$ cat config.mk
export PLATFORM = asap7
export DESIGN_NAME = gemm_job_scheduler_flat
export DESIGN_NICKNAME = d
export VERILOG_FILES = /design/src/rtl/gemm_pkg.sv /design/src/rtl/gemm_job_scheduler_if.sv /design/src/rtl/gemm_job_fifo.sv /design/src/rtl/gemm_job_scheduler.sv /design/src/flat_wrapper.sv
export SDC_FILE = /design/constraint.sdc
export NUM_CORES = 1
export LEC_CHECK = 0
export BUFFER_PORTS_ARGS = -buffer_cell BUFx2_ASAP7_75t_R
export CAP_MARGIN = 5
export CORE_MARGIN = 0.75
export CORE_UTILIZATION = 50
export CORNER = BC
export DETAILED_ROUTE_END_ITERATION = 6
export PLACE_DENSITY = 0.83
export SLEW_MARGIN = 10
export SYNTH_ARGS = -nofsm -noshare
export SYNTH_HDL_FRONTEND = slang
export SYNTH_SLANG_ARGS = --single-unit
$ cat constraint.sdc
# times in ps, capacitances in fF
create_clock -name clk -period 325 [get_ports clk]
set_clock_uncertainty 5 [all_clocks]
set_input_delay 16.25 -clock clk [delete_from_list [all_inputs] [get_ports clk]]
set_output_delay 16.25 -clock clk [all_outputs]
set_load 1 [all_outputs]
$ cat src/rtl/gemm_pkg.sv
// Shared types and constants for the GEMM job scheduler.
//   - DIM_W / TAG_W / CYC_W : descriptor and report field widths
//   - sched_state_t         : scheduler FSM state encoding
//   - ERR_*                 : completion error codes
//   - gemm_job_t            : queued job descriptor {m,k,n,tag}
//   - dim_ok()              : legal-dimension test (1..max_dim)
package gemm_pkg;

  localparam int DIM_W = 8;
  localparam int TAG_W = 4;
  localparam int CYC_W = 16;

  typedef enum logic [2:0] {
    S_IDLE      = 3'd0,
    S_CHECK     = 3'd1,
    S_ISSUE     = 3'd2,
    S_WAIT_BUSY = 3'd3,
    S_RUN       = 3'd4,
    S_REPORT    = 3'd5
  } sched_state_t;

  localparam logic [1:0] ERR_OK      = 2'd0;
  localparam logic [1:0] ERR_BAD_DIM = 2'd1;
  localparam logic [1:0] ERR_TIMEOUT = 2'd2;
  localparam logic [1:0] ERR_FLUSHED = 2'd3;

  typedef struct packed {
    logic [DIM_W-1:0] m;
    logic [DIM_W-1:0] k;
    logic [DIM_W-1:0] n;
    logic [TAG_W-1:0] tag;
  } gemm_job_t;

  function automatic logic dim_ok(input logic [DIM_W-1:0] d, input int max_dim);
    return (d != '0) && (int'(d) <= max_dim);
  endfunction

endpackage

$ cat src/rtl/gemm_job_scheduler_if.sv
// Host-side bus of the GEMM job scheduler.
//   job_*   : descriptor push channel (job_valid/job_ready handshake)
//   abort   : flush queued jobs
//   done_*  : completion record channel (done_valid/done_ready handshake)
//   irq     : one-cycle completion pulse
//   queue_count : number of descriptors waiting in the FIFO
// Handshakes: a transfer happens on every rising clock edge where valid and
// ready are both 1; the source holds valid and its payload stable until then.
// Modports: master = host side, slave = scheduler side.
interface gemm_job_scheduler_if #(
  parameter int DEPTH = 4
);
  import gemm_pkg::*;

  localparam int CNT_W = $clog2(DEPTH) + 1;

  logic             job_valid;
  logic             job_ready;
  logic [DIM_W-1:0] job_m;
  logic [DIM_W-1:0] job_k;
  logic [DIM_W-1:0] job_n;
  logic [TAG_W-1:0] job_tag;
  logic             abort;
  logic             done_valid;
  logic             done_ready;
  logic [TAG_W-1:0] done_tag;
  logic [1:0]       done_err;
  logic [CYC_W-1:0] done_cycles;
  logic             irq;
  logic [CNT_W-1:0] queue_count;

  modport master (
    output job_valid, job_m, job_k, job_n, job_tag, abort, done_ready,
    input  job_ready, done_valid, done_tag, done_err, done_cycles, irq, queue_count
  );

  modport slave (
    input  job_valid, job_m, job_k, job_n, job_tag, abort, done_ready,
    output job_ready, done_valid, done_tag, done_err, done_cycles, irq, queue_count
  );

endinterface

$ cat src/rtl/gemm_job_fifo.sv
// Synchronous descriptor FIFO.
//   push_i/push_data_i : write (ignored when full or flushing)
//   pop_i / head_o     : head entry, removed on pop (ignored when empty)
//   flush_i            : discard all entries in one cycle (wins over push/pop)
//   count_o/full_o/empty_o : occupancy, 0..DEPTH
module gemm_job_fifo import gemm_pkg::*; #(
  parameter int DEPTH = 4,
  localparam int AW = $clog2(DEPTH),
  localparam int CW = AW + 1
) (
  input  logic          clk,
  input  logic          reset_n,
  input  logic          push_i,
  input  gemm_job_t     push_data_i,
  input  logic          pop_i,
  input  logic          flush_i,
  output gemm_job_t     head_o,
  output logic [CW-1:0] count_o,
  output logic          full_o,
  output logic          empty_o
);

  gemm_job_t     mem_q [DEPTH];
  logic [AW-1:0] wr_ptr_q;
  logic [AW-1:0] rd_ptr_q;
  logic [CW-1:0] count_q;
  logic          do_push;
  logic          do_pop;

  assign full_o  = (count_q == CW'(DEPTH));
  assign empty_o = (count_q == '0);
  assign count_o = count_q;
  assign head_o  = mem_q[rd_ptr_q];

  assign do_push = push_i && !full_o && !flush_i;
  assign do_pop  = pop_i && !empty_o && !flush_i;

  // DEPTH is a power of two, so the pointers wrap by natural overflow.
  always_ff @(posedge clk or negedge reset_n) begin
    if (!reset_n) begin
      wr_ptr_q <= '0;
      rd_ptr_q <= '0;
      count_q  <= '0;
    end else if (flush_i) begin
      wr_ptr_q <= '0;
      rd_ptr_q <= '0;
      count_q  <= '0;
    end else begin
      if (do_push) wr_ptr_q <= wr_ptr_q + 1'b1;
      if (do_pop)  rd_ptr_q <= rd_ptr_q + 1'b1;
      case ({do_push, do_pop})
        2'b10:   count_q <= count_q + 1'b1;
        2'b01:   count_q <= count_q - 1'b1;
        default: count_q <= count_q;
      endcase
    end
  end

  always_ff @(posedge clk) begin
    if (do_push) mem_q[wr_ptr_q] <= push_data_i;
  end

endmodule

$ cat src/rtl/gemm_job_scheduler.sv
// GEMM job scheduler: queues host descriptors and runs them one at a time
// on the GEMM controller, returning a completion record per job.
//   clk, reset_n        : clock, asynchronous active-low reset
//   bus (slave)         : host job push / abort / completion channel
//   ctrl_in_valid_o     : one-cycle launch pulse to the controller
//   ctrl_m/k/n_o        : job dimensions, held for the whole job
//   ctrl_busy_i         : controller busy
//   state_o             : current FSM state (sched_state_t encoding)
// Flow: IDLE -> CHECK -> ISSUE -> WAIT_BUSY -> RUN -> REPORT -> IDLE.
module gemm_job_scheduler import gemm_pkg::*; #(
  parameter int DEPTH   = 4,
  parameter int MAX_DIM = 4,
  parameter int TIMEOUT = 8
) (
  input  logic               clk,
  input  logic               reset_n,
  gemm_job_scheduler_if.slave bus,
  output logic               ctrl_in_valid_o,
  output logic [DIM_W-1:0]   ctrl_m_o,
  output logic [DIM_W-1:0]   ctrl_k_o,
  output logic [DIM_W-1:0]   ctrl_n_o,
  input  logic               ctrl_busy_i,
  output logic [2:0]         state_o
);

  localparam int CW = $clog2(DEPTH) + 1;
  localparam int TW = $clog2(TIMEOUT + 1);

  localparam logic [2:0] ST_IDLE      = S_IDLE;
  localparam logic [2:0] ST_CHECK     = S_CHECK;
  localparam logic [2:0] ST_ISSUE     = S_ISSUE;
  localparam logic [2:0] ST_WAIT_BUSY = S_WAIT_BUSY;
  localparam logic [2:0] ST_RUN       = S_RUN;
  localparam logic [2:0] ST_REPORT    = S_REPORT;

  logic [2:0]       state_q, state_d;
  gemm_job_t        job_q, job_d;
  logic [1:0]       err_q, err_d;
  logic [CYC_W-1:0] cyc_q, cyc_d;
  logic [TW-1:0]    tmo_q, tmo_d;
  logic [DIM_W-1:0] cm_q, cm_d, ck_q, ck_d, cn_q, cn_d;
  logic             ivalid_q, ivalid_d;
  logic             irq_q, irq_d;

  logic             fifo_push;
  logic             fifo_pop;
  gemm_job_t        fifo_in;
  gemm_job_t        fifo_head;
  logic [CW-1:0]    fifo_count;
  logic             fifo_full;
  logic             fifo_empty;
  logic             dims_ok;

  // Ready depends only on occupancy and abort: a pop in the same cycle does
  // not open a slot for a push.
  assign bus.job_ready = !fifo_full && !bus.abort;
  assign fifo_push     = bus.job_valid && bus.job_ready;
  assign fifo_in       = '{m: bus.job_m, k: bus.job_k, n: bus.job_n, tag: bus.job_tag};

  gemm_job_fifo #(.DEPTH(DEPTH)) u_fifo (
    .clk         (clk),
    .reset_n     (reset_n),
    .push_i      (fifo_push),
    .push_data_i (fifo_in),
    .pop_i       (fifo_pop),
    .flush_i     (bus.abort),
    .head_o      (fifo_head),
    .count_o     (fifo_count),
    .full_o      (fifo_full),
    .empty_o     (fifo_empty)
  );

  assign dims_ok = dim_ok(job_q.m, MAX_DIM) && dim_ok(job_q.k, MAX_DIM) &&
                   dim_ok(job_q.n, MAX_DIM);

  always_comb begin
    state_d  = state_q;
    job_d    = job_q;
    err_d    = err_q;
    cyc_d    = cyc_q;
    tmo_d    = tmo_q;
    cm_d     = cm_q;
    ck_d     = ck_q;
    cn_d     = cn_q;
    ivalid_d = 1'b0;
    fifo_pop = 1'b0;
    case (state_q)
      ST_IDLE: begin
        // An abort in this cycle empties the FIFO, so nothing is taken.
        if (!fifo_empty && !bus.abort) begin
          fifo_pop = 1'b1;
          job_d    = fifo_head;
          err_d    = ERR_OK;
          cyc_d    = '0;
          state_d  = ST_CHECK;
        end
      end
      ST_CHECK: begin
        if (bus.abort) begin
          err_d   = ERR_FLUSHED;
          state_d = ST_REPORT;
        end else if (!dims_ok) begin
          err_d   = ERR_BAD_DIM;
          state_d = ST_REPORT;
        end else begin
          cm_d     = job_q.m;
          ck_d     = job_q.k;
          cn_d     = job_q.n;
          ivalid_d = 1'b1;
          state_d  = ST_ISSUE;
        end
      end
      ST_ISSUE: begin
        // The launch pulse is already on the wire here, so an abort no longer
        // cancels the job.
        tmo_d   = '0;
        state_d = ST_WAIT_BUSY;
      end
      ST_WAIT_BUSY: begin
        if (ctrl_busy_i) begin
          cyc_d   = CYC_W'(1);
          state_d = ST_RUN;
        end else if (tmo_q == TW'(TIMEOUT - 1)) begin
          err_d   = ERR_TIMEOUT;
          state_d = ST_REPORT;
        end else begin
          tmo_d = tmo_q + 1'b1;
        end
      end
      ST_RUN: begin
        if (ctrl_busy_i) begin
          if (cyc_q != '1) cyc_d = cyc_q + 1'b1;
        end else begin
          err_d   = ERR_OK;
          state_d = ST_REPORT;
        end
      end
      ST_REPORT: begin
        if (bus.done_ready) state_d = ST_IDLE;
      end
      default: state_d = ST_IDLE;
    endcase
    irq_d = (state_d == ST_REPORT) && (state_q != ST_REPORT);
  end

  always_ff @(posedge clk or negedge reset_n) begin
    if (!reset_n) begin
      state_q  <= ST_IDLE;
      job_q    <= '0;
      err_q    <= ERR_OK;
      cyc_q    <= '0;
      tmo_q    <= '0;
      cm_q     <= '0;
      ck_q     <= '0;
      cn_q     <= '0;
      ivalid_q <= 1'b0;
      irq_q    <= 1'b0;
    end else begin
      state_q  <= state_d;
      job_q    <= job_d;
      err_q    <= err_d;
      cyc_q    <= cyc_d;
      tmo_q    <= tmo_d;
      cm_q     <= cm_d;
      ck_q     <= ck_d;
      cn_q     <= cn_d;
      ivalid_q <= ivalid_d;
      irq_q    <= irq_d;
    end
  end

  assign bus.done_valid  = (state_q == ST_REPORT);
  assign bus.done_tag    = job_q.tag;
  assign bus.done_err    = err_q;
  assign bus.done_cycles = cyc_q;
  assign bus.irq         = irq_q;
  assign bus.queue_count = fifo_count;

  assign ctrl_in_valid_o = ivalid_q;
  assign ctrl_m_o        = cm_q;
  assign ctrl_k_o        = ck_q;
  assign ctrl_n_o        = cn_q;
  assign state_o         = state_q;

endmodule

$ cat src/flat_wrapper.sv
// flat-port wrapper written by rule: the top's interface ports become plain ports
module gemm_job_scheduler_flat import gemm_pkg::*;
#(
  parameter int DEPTH   = 4,
  parameter int MAX_DIM = 4,
  parameter int TIMEOUT = 8
)
  (clk, reset_n, ctrl_in_valid_o, ctrl_m_o, ctrl_k_o, ctrl_n_o, ctrl_busy_i, state_o, bus_job_valid, bus_job_m, bus_job_k, bus_job_n, bus_job_tag, bus_abort, bus_done_ready, bus_job_ready, bus_done_valid, bus_done_tag, bus_done_err, bus_done_cycles, bus_irq, bus_queue_count);
  gemm_job_scheduler_if #(.DEPTH(DEPTH)) bus_i ();
  input  logic clk;
  input  logic reset_n;
  output logic ctrl_in_valid_o;
  output logic [DIM_W-1:0] ctrl_m_o;
  output logic [DIM_W-1:0] ctrl_k_o;
  output logic [DIM_W-1:0] ctrl_n_o;
  input  logic ctrl_busy_i;
  output logic [2:0] state_o;
  input wire logic [$bits(bus_i.job_valid)-1:0] bus_job_valid;
  input wire logic [$bits(bus_i.job_m)-1:0] bus_job_m;
  input wire logic [$bits(bus_i.job_k)-1:0] bus_job_k;
  input wire logic [$bits(bus_i.job_n)-1:0] bus_job_n;
  input wire logic [$bits(bus_i.job_tag)-1:0] bus_job_tag;
  input wire logic [$bits(bus_i.abort)-1:0] bus_abort;
  input wire logic [$bits(bus_i.done_ready)-1:0] bus_done_ready;
  output wire logic [$bits(bus_i.job_ready)-1:0] bus_job_ready;
  output wire logic [$bits(bus_i.done_valid)-1:0] bus_done_valid;
  output wire logic [$bits(bus_i.done_tag)-1:0] bus_done_tag;
  output wire logic [$bits(bus_i.done_err)-1:0] bus_done_err;
  output wire logic [$bits(bus_i.done_cycles)-1:0] bus_done_cycles;
  output wire logic [$bits(bus_i.irq)-1:0] bus_irq;
  output wire logic [$bits(bus_i.queue_count)-1:0] bus_queue_count;
  assign bus_i.job_valid = bus_job_valid;
  assign bus_i.job_m = bus_job_m;
  assign bus_i.job_k = bus_job_k;
  assign bus_i.job_n = bus_job_n;
  assign bus_i.job_tag = bus_job_tag;
  assign bus_i.abort = bus_abort;
  assign bus_i.done_ready = bus_done_ready;
  assign bus_job_ready = bus_i.job_ready;
  assign bus_done_valid = bus_i.done_valid;
  assign bus_done_tag = bus_i.done_tag;
  assign bus_done_err = bus_i.done_err;
  assign bus_done_cycles = bus_i.done_cycles;
  assign bus_irq = bus_i.irq;
  assign bus_queue_count = bus_i.queue_count;
  gemm_job_scheduler #(.DEPTH(DEPTH), .MAX_DIM(MAX_DIM), .TIMEOUT(TIMEOUT)) u_core (.clk(clk), .reset_n(reset_n), .bus(bus_i), .ctrl_in_valid_o(ctrl_in_valid_o), .ctrl_m_o(ctrl_m_o), .ctrl_k_o(ctrl_k_o), .ctrl_n_o(ctrl_n_o), .ctrl_busy_i(ctrl_busy_i), .state_o(state_o));
endmodule
==> impl_metrics.yaml, run 1 <==
cells_and_area:
  fin_cells: 1406
  nNetsFinal: 1307
  drive_above_1_share: 0.344
  synthToLayoutAreaGrowth_pct: 19.9
  fill_cells: 1246
  insertedDiodeCount: 0
  stdcell_area_um2: 162
sta:
  fin_crit_sh: 0.862
  finalCriticalPeriod_ps: 280
  worst_pin_slew_ps: 173
  setup_viol: 0
  rsz0062_at_grt: "no"
  hold_viol: 0
  fin_setup_tns_ps: 0
  fmax_mhz: 3570
  slew-limit-headroom: 0.461
  slew_viol_final: 0
route:
  drt-m2-wl_um: 928
  ant_nets: 0
  drt-initial-drc-count: 251
  drt-vias-per-instance: 6.91
  routed_wirelength_mm: 2.55
  dr_wl_m4_um: 288
  top_layer: "M5"
  vias: 9715
  wl_per_cell_um: 1.81
  m3RoutedLength_mm: 1.29
  remaining_drc_errors: 0
  first_pass_iters: 4
floorplanning:
  rows: 60
  ios: 90
  coreArea_um2: 266
  start_util: 0.509
  die_x_um: 18.0
  die-area_um2: 322
  chipHeight_um: 18.0
power_and_ir_drop:
  pwr-share-seq: 0.443
  power.density_mw_per_mm2: 19500
  power_frac_comb: 0.310
  p_sw_mw: 0.991
  clockPowerShare: 0.247
  p_int_mw: 2.17
  ir_drop_v: 0.00831
  switching_share: 0.313
  leakage_nw: 92.1
synth:
  synth_area_per_cell_um2: 0.136
  synth_area_um2: 135
  synthCells: 993
  ys_types: 33
  synth_seq_cells: 198
  yosys_warnings: 1
  ys_seq_area_frac: 0.482
clock_tree:
  cts_tree: "built"
  htreeDepth: 4
  cts_sinks: 198
  cts_setup_buffers: 0
  worstSkewPairLatency_ps: 67
  ctsResizeCount: 0
  cts_root_buf: "BUFx4"
  clockBufferDepth: 2
  cts_buffers: 17
  cts.clk_slew.worst_paths_ps: 16
worst_setup_path:
  critPathArrivalTime_ps: 330
  crit_path_start: "u_core.bus.done_cycles[1]"
  cp-end-kind: "register"
  cp-start-kind: "register"
  required_ps: 375
  path_cells: "OR5x1, OR5x1, OR3x2, NAND2x1, OAI22x1"
  path_class: "register to register"
  crit-reg2reg-launch: "u_core.bus.done_cycles[1]"
  critPathMaxFanout: 12
  cp_slowest_cell: "DFFASRHQNx1"
  critPathMostFrequentCell: "OR5x1"
  critPathMaxStageDelay_ps: 59
placed_design:
  postPlaceCellArea_um2: 145
  portBuffers: 89
  dp.cells: 1226
  hpwl_mm: 1.61
  gp_congestion: 0.545
flow_run:
  cap_violations: 0
global_route:
  grt_pass1_wl_mm: 4.24
  grt.total_usage: 0.0989
  grt_max_degree: 88
  grt_pass1_vias: 8865
  overflow: 0
worst_hold_path:
  min_from: "bus_job_n[2]"
  hp-class: "input port to register"
outcome:
  status: "finished, final reports clean"
[through the flow]
stage	util	power, mW	setup WS [ps]	hold WS, ps
after floorplan	-	2.23	65.2	-5.65
after global placement	0.545	2.32	53.8	30.8
after detailed placement	0.545	2.33	49.9	30.7
after CTS	0.609	3.16	47.8	0.0260
after global routing	0.610	3.26	37.3	0.0871
final	0.610	3.16	44.8	2.05
[per-layer routing]
| layer | up-vias | global-route usage |
|---|---|---|
| M4 | 54 | 0.0270 |
| M1 | 3827 | - |
| M5 | 0 | 0.0173 |
| M7 | - | 0 |
| M3 | 608 | 0.207 |
| M2 | 5226 | 0.231 |
| M6 | 0 | 0 |
[sequential cells by signal (all words and copies together) (netlist names)]
name and flops:
u_core.job_q 24, u_core.ctrl_k_o 8, u_core.bus.done_err 2, u_core.ctrl_m_o 8
u_core.ctrl_in_valid_o 1, u_core.bus.done_cycles 16, u_core.state_o 3, u_core.u_fifo.mem_q 112
u_core.u_fifo.wr_ptr_q 2, u_core.u_fifo.rd_ptr_q 2, u_core.tmo_q 4, u_core.bus.done_tag 4
u_core.u_fifo.count_o 3, u_core.bus.irq 1, u_core.ctrl_n_o 8
[cell families (layout without fill, tap and decap cells)]
logic type	count (synthesis)	in the layout	share of synthesized area
DFF	198	198	0.482
xor gates and xnor gates	3	3	0.00356
other	1	86	0.000323
buffers and inverters	201	409	0.0838
and+or+nand+nor	295	295	0.202
AOI/OAI and AO/OA	295	295	0.228
[final cells by class]
cell class / count / area, um2 / share of cell area
repair buffers: 255 / 19.2 / 0.118
tie cells: 86 / 3.76 / 0.0232
inverters: 122 / 5.34 / 0.0329
flip-flops and latches: 198 / 65.3 / 0.402
clock buffers: 21 / 4.48 / 0.0276
well taps: 120 / 3.50 / 0.0216
clock inverters: 11 / 1.92 / 0.0119
multi-input cells: 593 / 58.8 / 0.362
[critical path: cells and delay by family, from the launching register on]
kind / cells / cell delay [ps]
AO/OA/AOI/OAI: 1 / 14
AND/OR/NAND/NOR: 4 / 190
flip-flops: 1 / 59
[repair_timing]
action                                  4_1_cts  5_1_grt
endpoints found under the hold margin       163        7
endpoints found under the setup margin        0        0
hold buffers                                143        5
[power by group through the flow]
stage          combinational, mW  clock (mW)  sequential [mW]
6_report                   0.982       0.782             1.40
5_1_grt                     1.03       0.811             1.41
4_1_cts                    0.976       0.785             1.40
3_5_place_dp               0.904           0             1.43
3_3_place_gp               0.896           0             1.42
2_1_floorplan              0.829           0             1.40
[worst paths after layout]
| kind | endpoint | slack [ps] | cells past startpoint |
|---|---|---|---|
| min in group asynchronous | u_core.ctrl_k_o[3] | 8 | 6 |
| setup reg to reg | u_core.bus.done_cycles[14] | 45 | 5 |
| setup / recovery | u_core.bus.done_cycles[14] | 45 | 5 |
| hold / removal | u_core.u_fifo.mem_q[2][6] | 2 | 5 |
| hold reg to reg | u_core.ctrl_k_o[1] | 35 | 1 |
| max in group asynchronous | u_core.job_q[11] | 245 | 6 |
[Yosys cell counts (all sizes together)]
cell,number,share of area
BUF,79,0.044
NOR3,3,0.0036
AND4,46,0.035
AOI211,1,0.0013
TIEHI,1,0.00032
NAND3,3,0.0036
AO31,1,0.0017
AOI22,1,0.0011
AND5,6,0.0052
OR4,8,0.0060
DFFASRHQN,86,0.24
OR3,22,0.015
OAI22,8,0.0086
AND3,17,0.011
OA211,71,0.061
OR2,5,0.0032
DFFHQN,112,0.24
AND2,34,0.022
OA21,35,0.026
NAND2,67,0.043
OR5,4,0.0034
AOI21,41,0.035
OAI21,7,0.0060
OA31,1,0.0016
INV,122,0.039
AO32,2,0.0017
OA22,1,0.0011
NOR2,80,0.052
AO21,126,0.081
XNOR2,3,0.0036
[cells in the final DEF, fill, tap and decap left out, drive strengths merged]
cell type / n
AND2: 34
AND3: 17
AND4: 46
AND5: 6
AO21: 126
AO31: 1
AO32: 2
AOI21: 41
AOI211: 1
AOI22: 1
BUF: 276
CKINVDC: 4
DFFASRHQN: 86
DFFHQN: 112
INV: 129
NAND2: 67
NAND3: 3
NOR2: 80
NOR3: 3
OA21: 35
OA211: 71
OA22: 1
OA31: 1
OAI21: 7
OAI22: 8
OR2: 5
OR3: 22
OR4: 8
OR5: 4
TIEHI: 86
XNOR2: 3
Note: power is estimated with default switching activity, not from simulation.
==> run 2: changes to the inputs <==
--- a/config.mk
+++ b/config.mk
@@ -11,7 +11,7 @@
 export CORE_UTILIZATION = 50
 export CORNER = BC
 export DETAILED_ROUTE_END_ITERATION = 6
-export PLACE_DENSITY = 0.83
+export PLACE_DENSITY = 0.71
 export SLEW_MARGIN = 10
 export SYNTH_ARGS = -nofsm -noshare
 export SYNTH_HDL_FRONTEND = slang
==> impl_metrics.yaml, run 2 (same netlist as run 1, synthesis figures left out) <==
floorplanning:
  rows: 60
  start_util: 0.509
  die-area_um2: 322
  ios: 90
  coreArea_um2: 266
  chipHeight_um: 18.0
  die_x_um: 18.0
clock_tree:
  cts_root_buf: "BUFx4"
  htreeDepth: 4
  cts_sinks: 198
  cts.clk_slew.worst_paths_ps: 16
  ctsResizeCount: 0
  worstSkewPairLatency_ps: 65
  clockBufferDepth: 2
  cts_tree: "built"
  cts_buffers: 17
route:
  remaining_drc_errors: 0
  ant_nets: 0
  drt-initial-drc-count: 245
  drt-vias-per-instance: 6.84
  vias: 9583
  routed_wirelength_mm: 2.58
  first_pass_iters: 4
  wl_per_cell_um: 1.84
power_and_ir_drop:
  leakage_nw: 92.2
  power_mw: 3.19
  power.density_mw_per_mm2: 19700
  ir_drop_v: 0.00790
global_route:
  overflow: 0
  grt.total_usage: 0.0984
  grt_pass1_vias: 8813
  grt_pass1_wl_mm: 4.22
  grt_max_degree: 88
sta:
  fin_crit_sh: 0.868
  fin_ws_ps: 42.8
  rsz0062_at_grt: "no"
  finalCriticalPeriod_ps: 282
  setup_viol: 0
  worst_pin_slew_ps: 176
  hold_ws_ps: 1.23
  fmax_mhz: 3540
  hold_viol: 0
  slew-limit-headroom: 0.451
  slew_viol_final: 0
  fin_setup_tns_ps: 0
placed_design:
  hpwl_mm: 1.66
  portBuffers: 89
  gp_congestion: 0.544
  pre_cts_ws_ps: 51.4
cells_and_area:
  largest_register: "u_core.u_fifo.mem_q"
  synthToLayoutAreaGrowth_pct: 19.4
  insertedDiodeCount: 0
  fin_util: 0.607
  fill_cells: 1388
  largest_register_ffs: 112
  drive_above_1_share: 0.342
  final_cell_mix: "235 x BUFx2, 126 x AO21x1, 122 x INVx1, 112 x DFFHQNx1"
  mostFrequentLayoutCell: "BUFx2"
  nNetsFinal: 1304
worst_setup_path:
  cp-end-kind: "register"
  cp-start-kind: "register"
  path_class: "register to register"
  required_ps: 369
  critPathArrivalTime_ps: 326
  critPathMaxFanout: 14
  reg2reg_slack_ps: 43
flow_run:
  cap_violations: 0
worst_hold_path:
  hp-class: "input port to register"
outcome:
  status: "finished, final reports clean"
-- run 2: changes by cell type in the layout (fill, tap and decap cells not counted), sizes merged --
cell	change
INV	-1
CKINVDC	-3
-- run 2: final timing paths --
path / startpoint / end / cells past startpoint
min in group asynchronous: reset_n / u_core.u_fifo.count_o[2] / 5
min reg2reg: u_core.ctrl_n_o[1] / u_core.ctrl_n_o[1] / 1
max reg2reg: u_core.state_o[2] / u_core.u_fifo.count_o[2] / 8
min: bus_job_tag[2] / u_core.u_fifo.mem_q[3][2] / 5
max in group asynchronous: reset_n / u_core.ctrl_in_valid_o / 5
max: u_core.state_o[2] / u_core.u_fifo.count_o[2] / 8
-- run 2: layer usage --
layer	vias to the layer above	routed length [um]	track usage
M7	-	0	0
M6	0	0	0
M5	0	33	0.0159
M4	42	210	0.0232
M3	469	1290	0.202
M2	5252	1040	0.238
M1	3820	-	-
-- run 2: what timing repair did --
| action | 4_1_cts | 5_1_grt |
|---|---|---|
| hold endpoints to repair | 161 | 3 |
| hold buffers | 142 | 2 |
| setup buffers | 0 | 0 |
-- run 2: worst max-delay path, stage by stage (launching register included) --
cell	delay (ps)
DFFASRHQNx1	67
INVx1	38
OR4x1	42
BUFx3	37
NOR2x1	11
OR4x1	27
BUFx2	15
NAND2x1	7
BUFx2	14
-- run 2: area by class of cell --
cell class,instances,area (um2),share of cell area
tap,120,3.50,0.0217
timing repair buffer,252,18.9,0.117
inverter,122,5.34,0.0330
multi-input combinational,593,58.8,0.364
tie,86,3.76,0.0233
clock buffer,24,5.06,0.0313
clock inverter,7,0.904,0.00560
sequential,198,65.3,0.404
-- run 2: power breakdown --
part	switching [mW]	internal, mW	total [mW]	leakage [nW]
sequential	0.186	1.22	1.40	26.5
clock	0.349	0.451	0.801	5.38
combinational	0.440	0.546	0.986	60.3
-- run 2: through the flow --
| step | std cells | instance area (um2) |
|---|---|---|
| floorplan | 1078 | 139 |
| global placement | 1227 | 145 |
| detailed placement | 1227 | 145 |
| CTS | 1400 | 161 |
| global route | 1402 | 162 |
| finish | 1402 | 162 |
==> run 3: changes to the inputs <==
--- a/config.mk
+++ b/config.mk
@@ -5,13 +5,14 @@
 export SDC_FILE = /design/constraint.sdc
 export NUM_CORES = 1
 export LEC_CHECK = 0
+export ABC_AREA = 1
 export BUFFER_PORTS_ARGS = -buffer_cell BUFx2_ASAP7_75t_R
 export CAP_MARGIN = 5
 export CORE_MARGIN = 0.75
 export CORE_UTILIZATION = 50
 export CORNER = BC
 export DETAILED_ROUTE_END_ITERATION = 6
-export PLACE_DENSITY = 0.71
+export PLACE_DENSITY = 0.7
 export SLEW_MARGIN = 10
 export SYNTH_ARGS = -nofsm -noshare
 export SYNTH_HDL_FRONTEND = slang
==> impl_metrics.yaml, run 3 <==
route:
  dr_wl_m4_um: 189
  drt-m2-wl_mm: 1.04
  routed_wirelength_mm: 2.45
  remaining_drc_errors: 0
  first_pass_iters: 3
  m3RoutedLength_mm: 1.18
  vias: 9224
  ant_nets: 0
  drt-vias-per-instance: 6.45
  wl_per_cell_um: 1.71
  drt-initial-drc-count: 174
sta:
  slew-limit-headroom: 0.479
  rsz0062_at_grt: "no"
  finalCriticalPeriod_ps: 261
  worst_pin_slew_ps: 167
  fin_setup_tns_ps: 0
  fin_crit_sh: 0.803
  hold_ws_ps: 8.39
  setup_viol: 0
  hold_viol: 0
  slew_viol_final: 0
  fmax_mhz: 3830
  fin_ws_ps: 64.1
global_route:
  grt_pass1_vias: 8546
  use_m4: 0.0226
  overflow: 0
  grt_pass1_wl_mm: 3.99
  m3_usage: 0.186
  grt.total_usage: 0.0932
  busiest_layer: "M2"
  grt_max_degree: 58
  m2_usage: 0.230
floorplanning:
  chipHeight_um: 18.1
  die_x_um: 18.1
  start_util: 0.505
  rows: 61
  coreArea_um2: 272
  ios: 90
  die-area_um2: 327
synth:
  synth_top_cell_by_area: "DFFHQNx1"
  synth_common_cells: "266 x AO21x1, 160 x NOR2x1, 112 x DFFHQNx1"
  ys_types: 35
  synth-main-ff-cell: "DFFHQNx1"
  synth_area_per_cell_um2: 0.138
  synth-adder-area-share: 0
  ys_seq_area_frac: 0.475
  synth.most_common_cell: "AO21x1"
  synth_compound_area_frac: 0.236
  async_reset_ff_frac: 0.434
  synthCells: 995
  synth_comb_area_leader: "compound AO/OA/AOI/OAI gates"
  synth_xor_area_frac: 0.00817
  synth_area_leaders: "DFFHQNx1 24%, DFFASRHQNx1 24%, AO21x1 17%, NOR2x1 10%, OAI21x1 4.7%"
  yosys_warnings: 1
  synth_top_area_frac: 0.238
  synth_area_um2: 137
  synth_seq_cells: 198
  yosys.area_share.simple: 0.208
worst_setup_path:
  required_ps: 381
  crit_buf_inv: 2
  cp_slowest_cell: "DFFASRHQNx1"
  crit_family: "simple AND/OR/NAND/NOR gates"
  reg2reg_slack_ps: 64
  critPathMaxFanout: 32
  cp-end-kind: "register"
  worstRegToRegCells: 8
  path_cells: "NAND2x2, OAI21x1, NOR2x2, AND3x1, BUFx6f, NOR2x1, AO21x1, BUFx2"
  crit-reg2reg-launch: "u_core.u_fifo.count_o[0]"
  critPathMaxStageDelay_ps: 62
  worstReg2RegEnd: "u_core.u_fifo.mem_q[0][11]"
  critPathArrivalTime_ps: 317
  endpoint: "u_core.u_fifo.mem_q[0][11]"
  crit_path_start: "u_core.u_fifo.count_o[0]"
  cp-start-kind: "register"
  cp.depth: 8
  path_class: "register to register"
power_and_ir_drop:
  leakage_nw: 87.2
  ir_drop_v: 0.00783
  power.density_mw_per_mm2: 23100
clock_tree:
  cts_sinks: 198
  cts.clk_slew.worst_paths_ps: 17
  cts_tree: "built"
  cts_setup_buffers: 0
  worstSkewPairLatency_ps: 66
  cts_root_buf: "BUFx4"
  clockBufferDepth: 2
  cts_buffers: 17
  htreeDepth: 4
cells_and_area:
  fin_cells: 1430
  drive_above_1_share: 0.270
  largest_register_ffs: 112
  insertedDiodeCount: 0
  fill_cells: 1455
  regArea_um2: 65.3
  nNetsFinal: 1329
  largest_register: "u_core.u_fifo.mem_q"
  final_cell_mix: "266 x AO21x1, 245 x BUFx2, 160 x NOR2x1, 112 x DFFHQNx1"
  fin_util: 0.603
  mostFrequentLayoutCell: "AO21x1"
  multi_input_area_um2: 62.1
  synthToLayoutAreaGrowth_pct: 19.5
placed_design:
  gp_congestion: 0.529
  portBuffers: 89
  dp.cells: 1242
  hpwl_mm: 1.54
  pre_cts_ws_ps: 78.4
worst_hold_path:
  hp-class: "input port to register"
  min_from: "bus_job_m[5]"
outcome:
  status: "finished, final reports clean"
flow_run:
  cap_violations: 0
-- run 3: cell types whose count changed after synthesis, moves of 48 or more --
cell / previous run / this run
INVx1: 122 / 71
OA211x2: 71 / 0
OAI21x1: 7 / 55
NOR2x1: 80 / 160
AO21x1: 126 / 266
-- run 3: timing repair --
| item | 4_1_cts | 5_1_grt |
|---|---|---|
| hold buffers | 153 | 3 |
| endpoints found under the hold margin | 169 | 16 |
| gates resized for setup | 0 | 0 |
| endpoints found under the setup margin | 0 | 0 |
-- run 3: stage by stage --
stage | power [mW] | instance area, um2
floorplan | 2.87 | 141
detailed placement | 3.00 | 146
global placement | 2.99 | 146
global route | 3.92 | 164
CTS | 3.80 | 164
finish | 3.79 | 164
-- run 3: logic make-up (layout without fill, tap and decap cells) --
group,count (synthesis),after routing
AO/OA/AOI/OAI,344,344
XOR/XNOR,7,7
buffers and inverters,140,368
flip-flops,198,198
other,1,86
AND/OR/NAND/NOR,305,305
-- run 3: report_power, final --
| group | switching, mW | total, mW | internal [mW] |
|---|---|---|---|
| Sequential | 0.265 | 1.61 | 1.34 |
| Clock | 0.395 | 0.735 | 0.340 |
| Combinational | 0.717 | 1.45 | 0.736 |
-- run 3: worst min-delay path by stage --
stage | to | slack, ps | cells past startpoint
after floorplan | u_core.bus.done_cycles[0] | -6 | 0
after CTS | u_core.ctrl_m_o[7] | 0.1 | 5
after global placement | u_core.u_fifo.mem_q[3][17] | 31 | 2
after detailed placement | u_core.u_fifo.mem_q[3][17] | 31 | 2
after global routing | u_core.u_fifo.mem_q[3][25] | 6 | 6
final | u_core.u_fifo.mem_q[3][25] | 8 | 6
-- run 3: final cells by class --
cell class | count | share of cell area
multi-input combinational | 656 | 0.379
inverter | 78 | 0.0216
clock inverter | 14 | 0.0189
sequential | 198 | 0.398
tie | 86 | 0.0229
tap | 122 | 0.0217
timing repair buffer | 258 | 0.118
clock buffer | 18 | 0.0212
-- run 3: worst register-to-register path: stages (launching register included) --
cell and delay (ps):
DFFASRHQNx1 62, NAND2x2 24, OAI21x1 15, NOR2x2 18, AND3x1 47, BUFx6f 31, NOR2x1 24, AO21x1 17
BUFx2 13
-- run 3: metal layers --
metal,vias up,part of all wire
M7,-,0
M5,0,0.017
M1,3767,-
M6,0,0
M2,5004,0.42
M3,397,0.48
M4,56,0.077
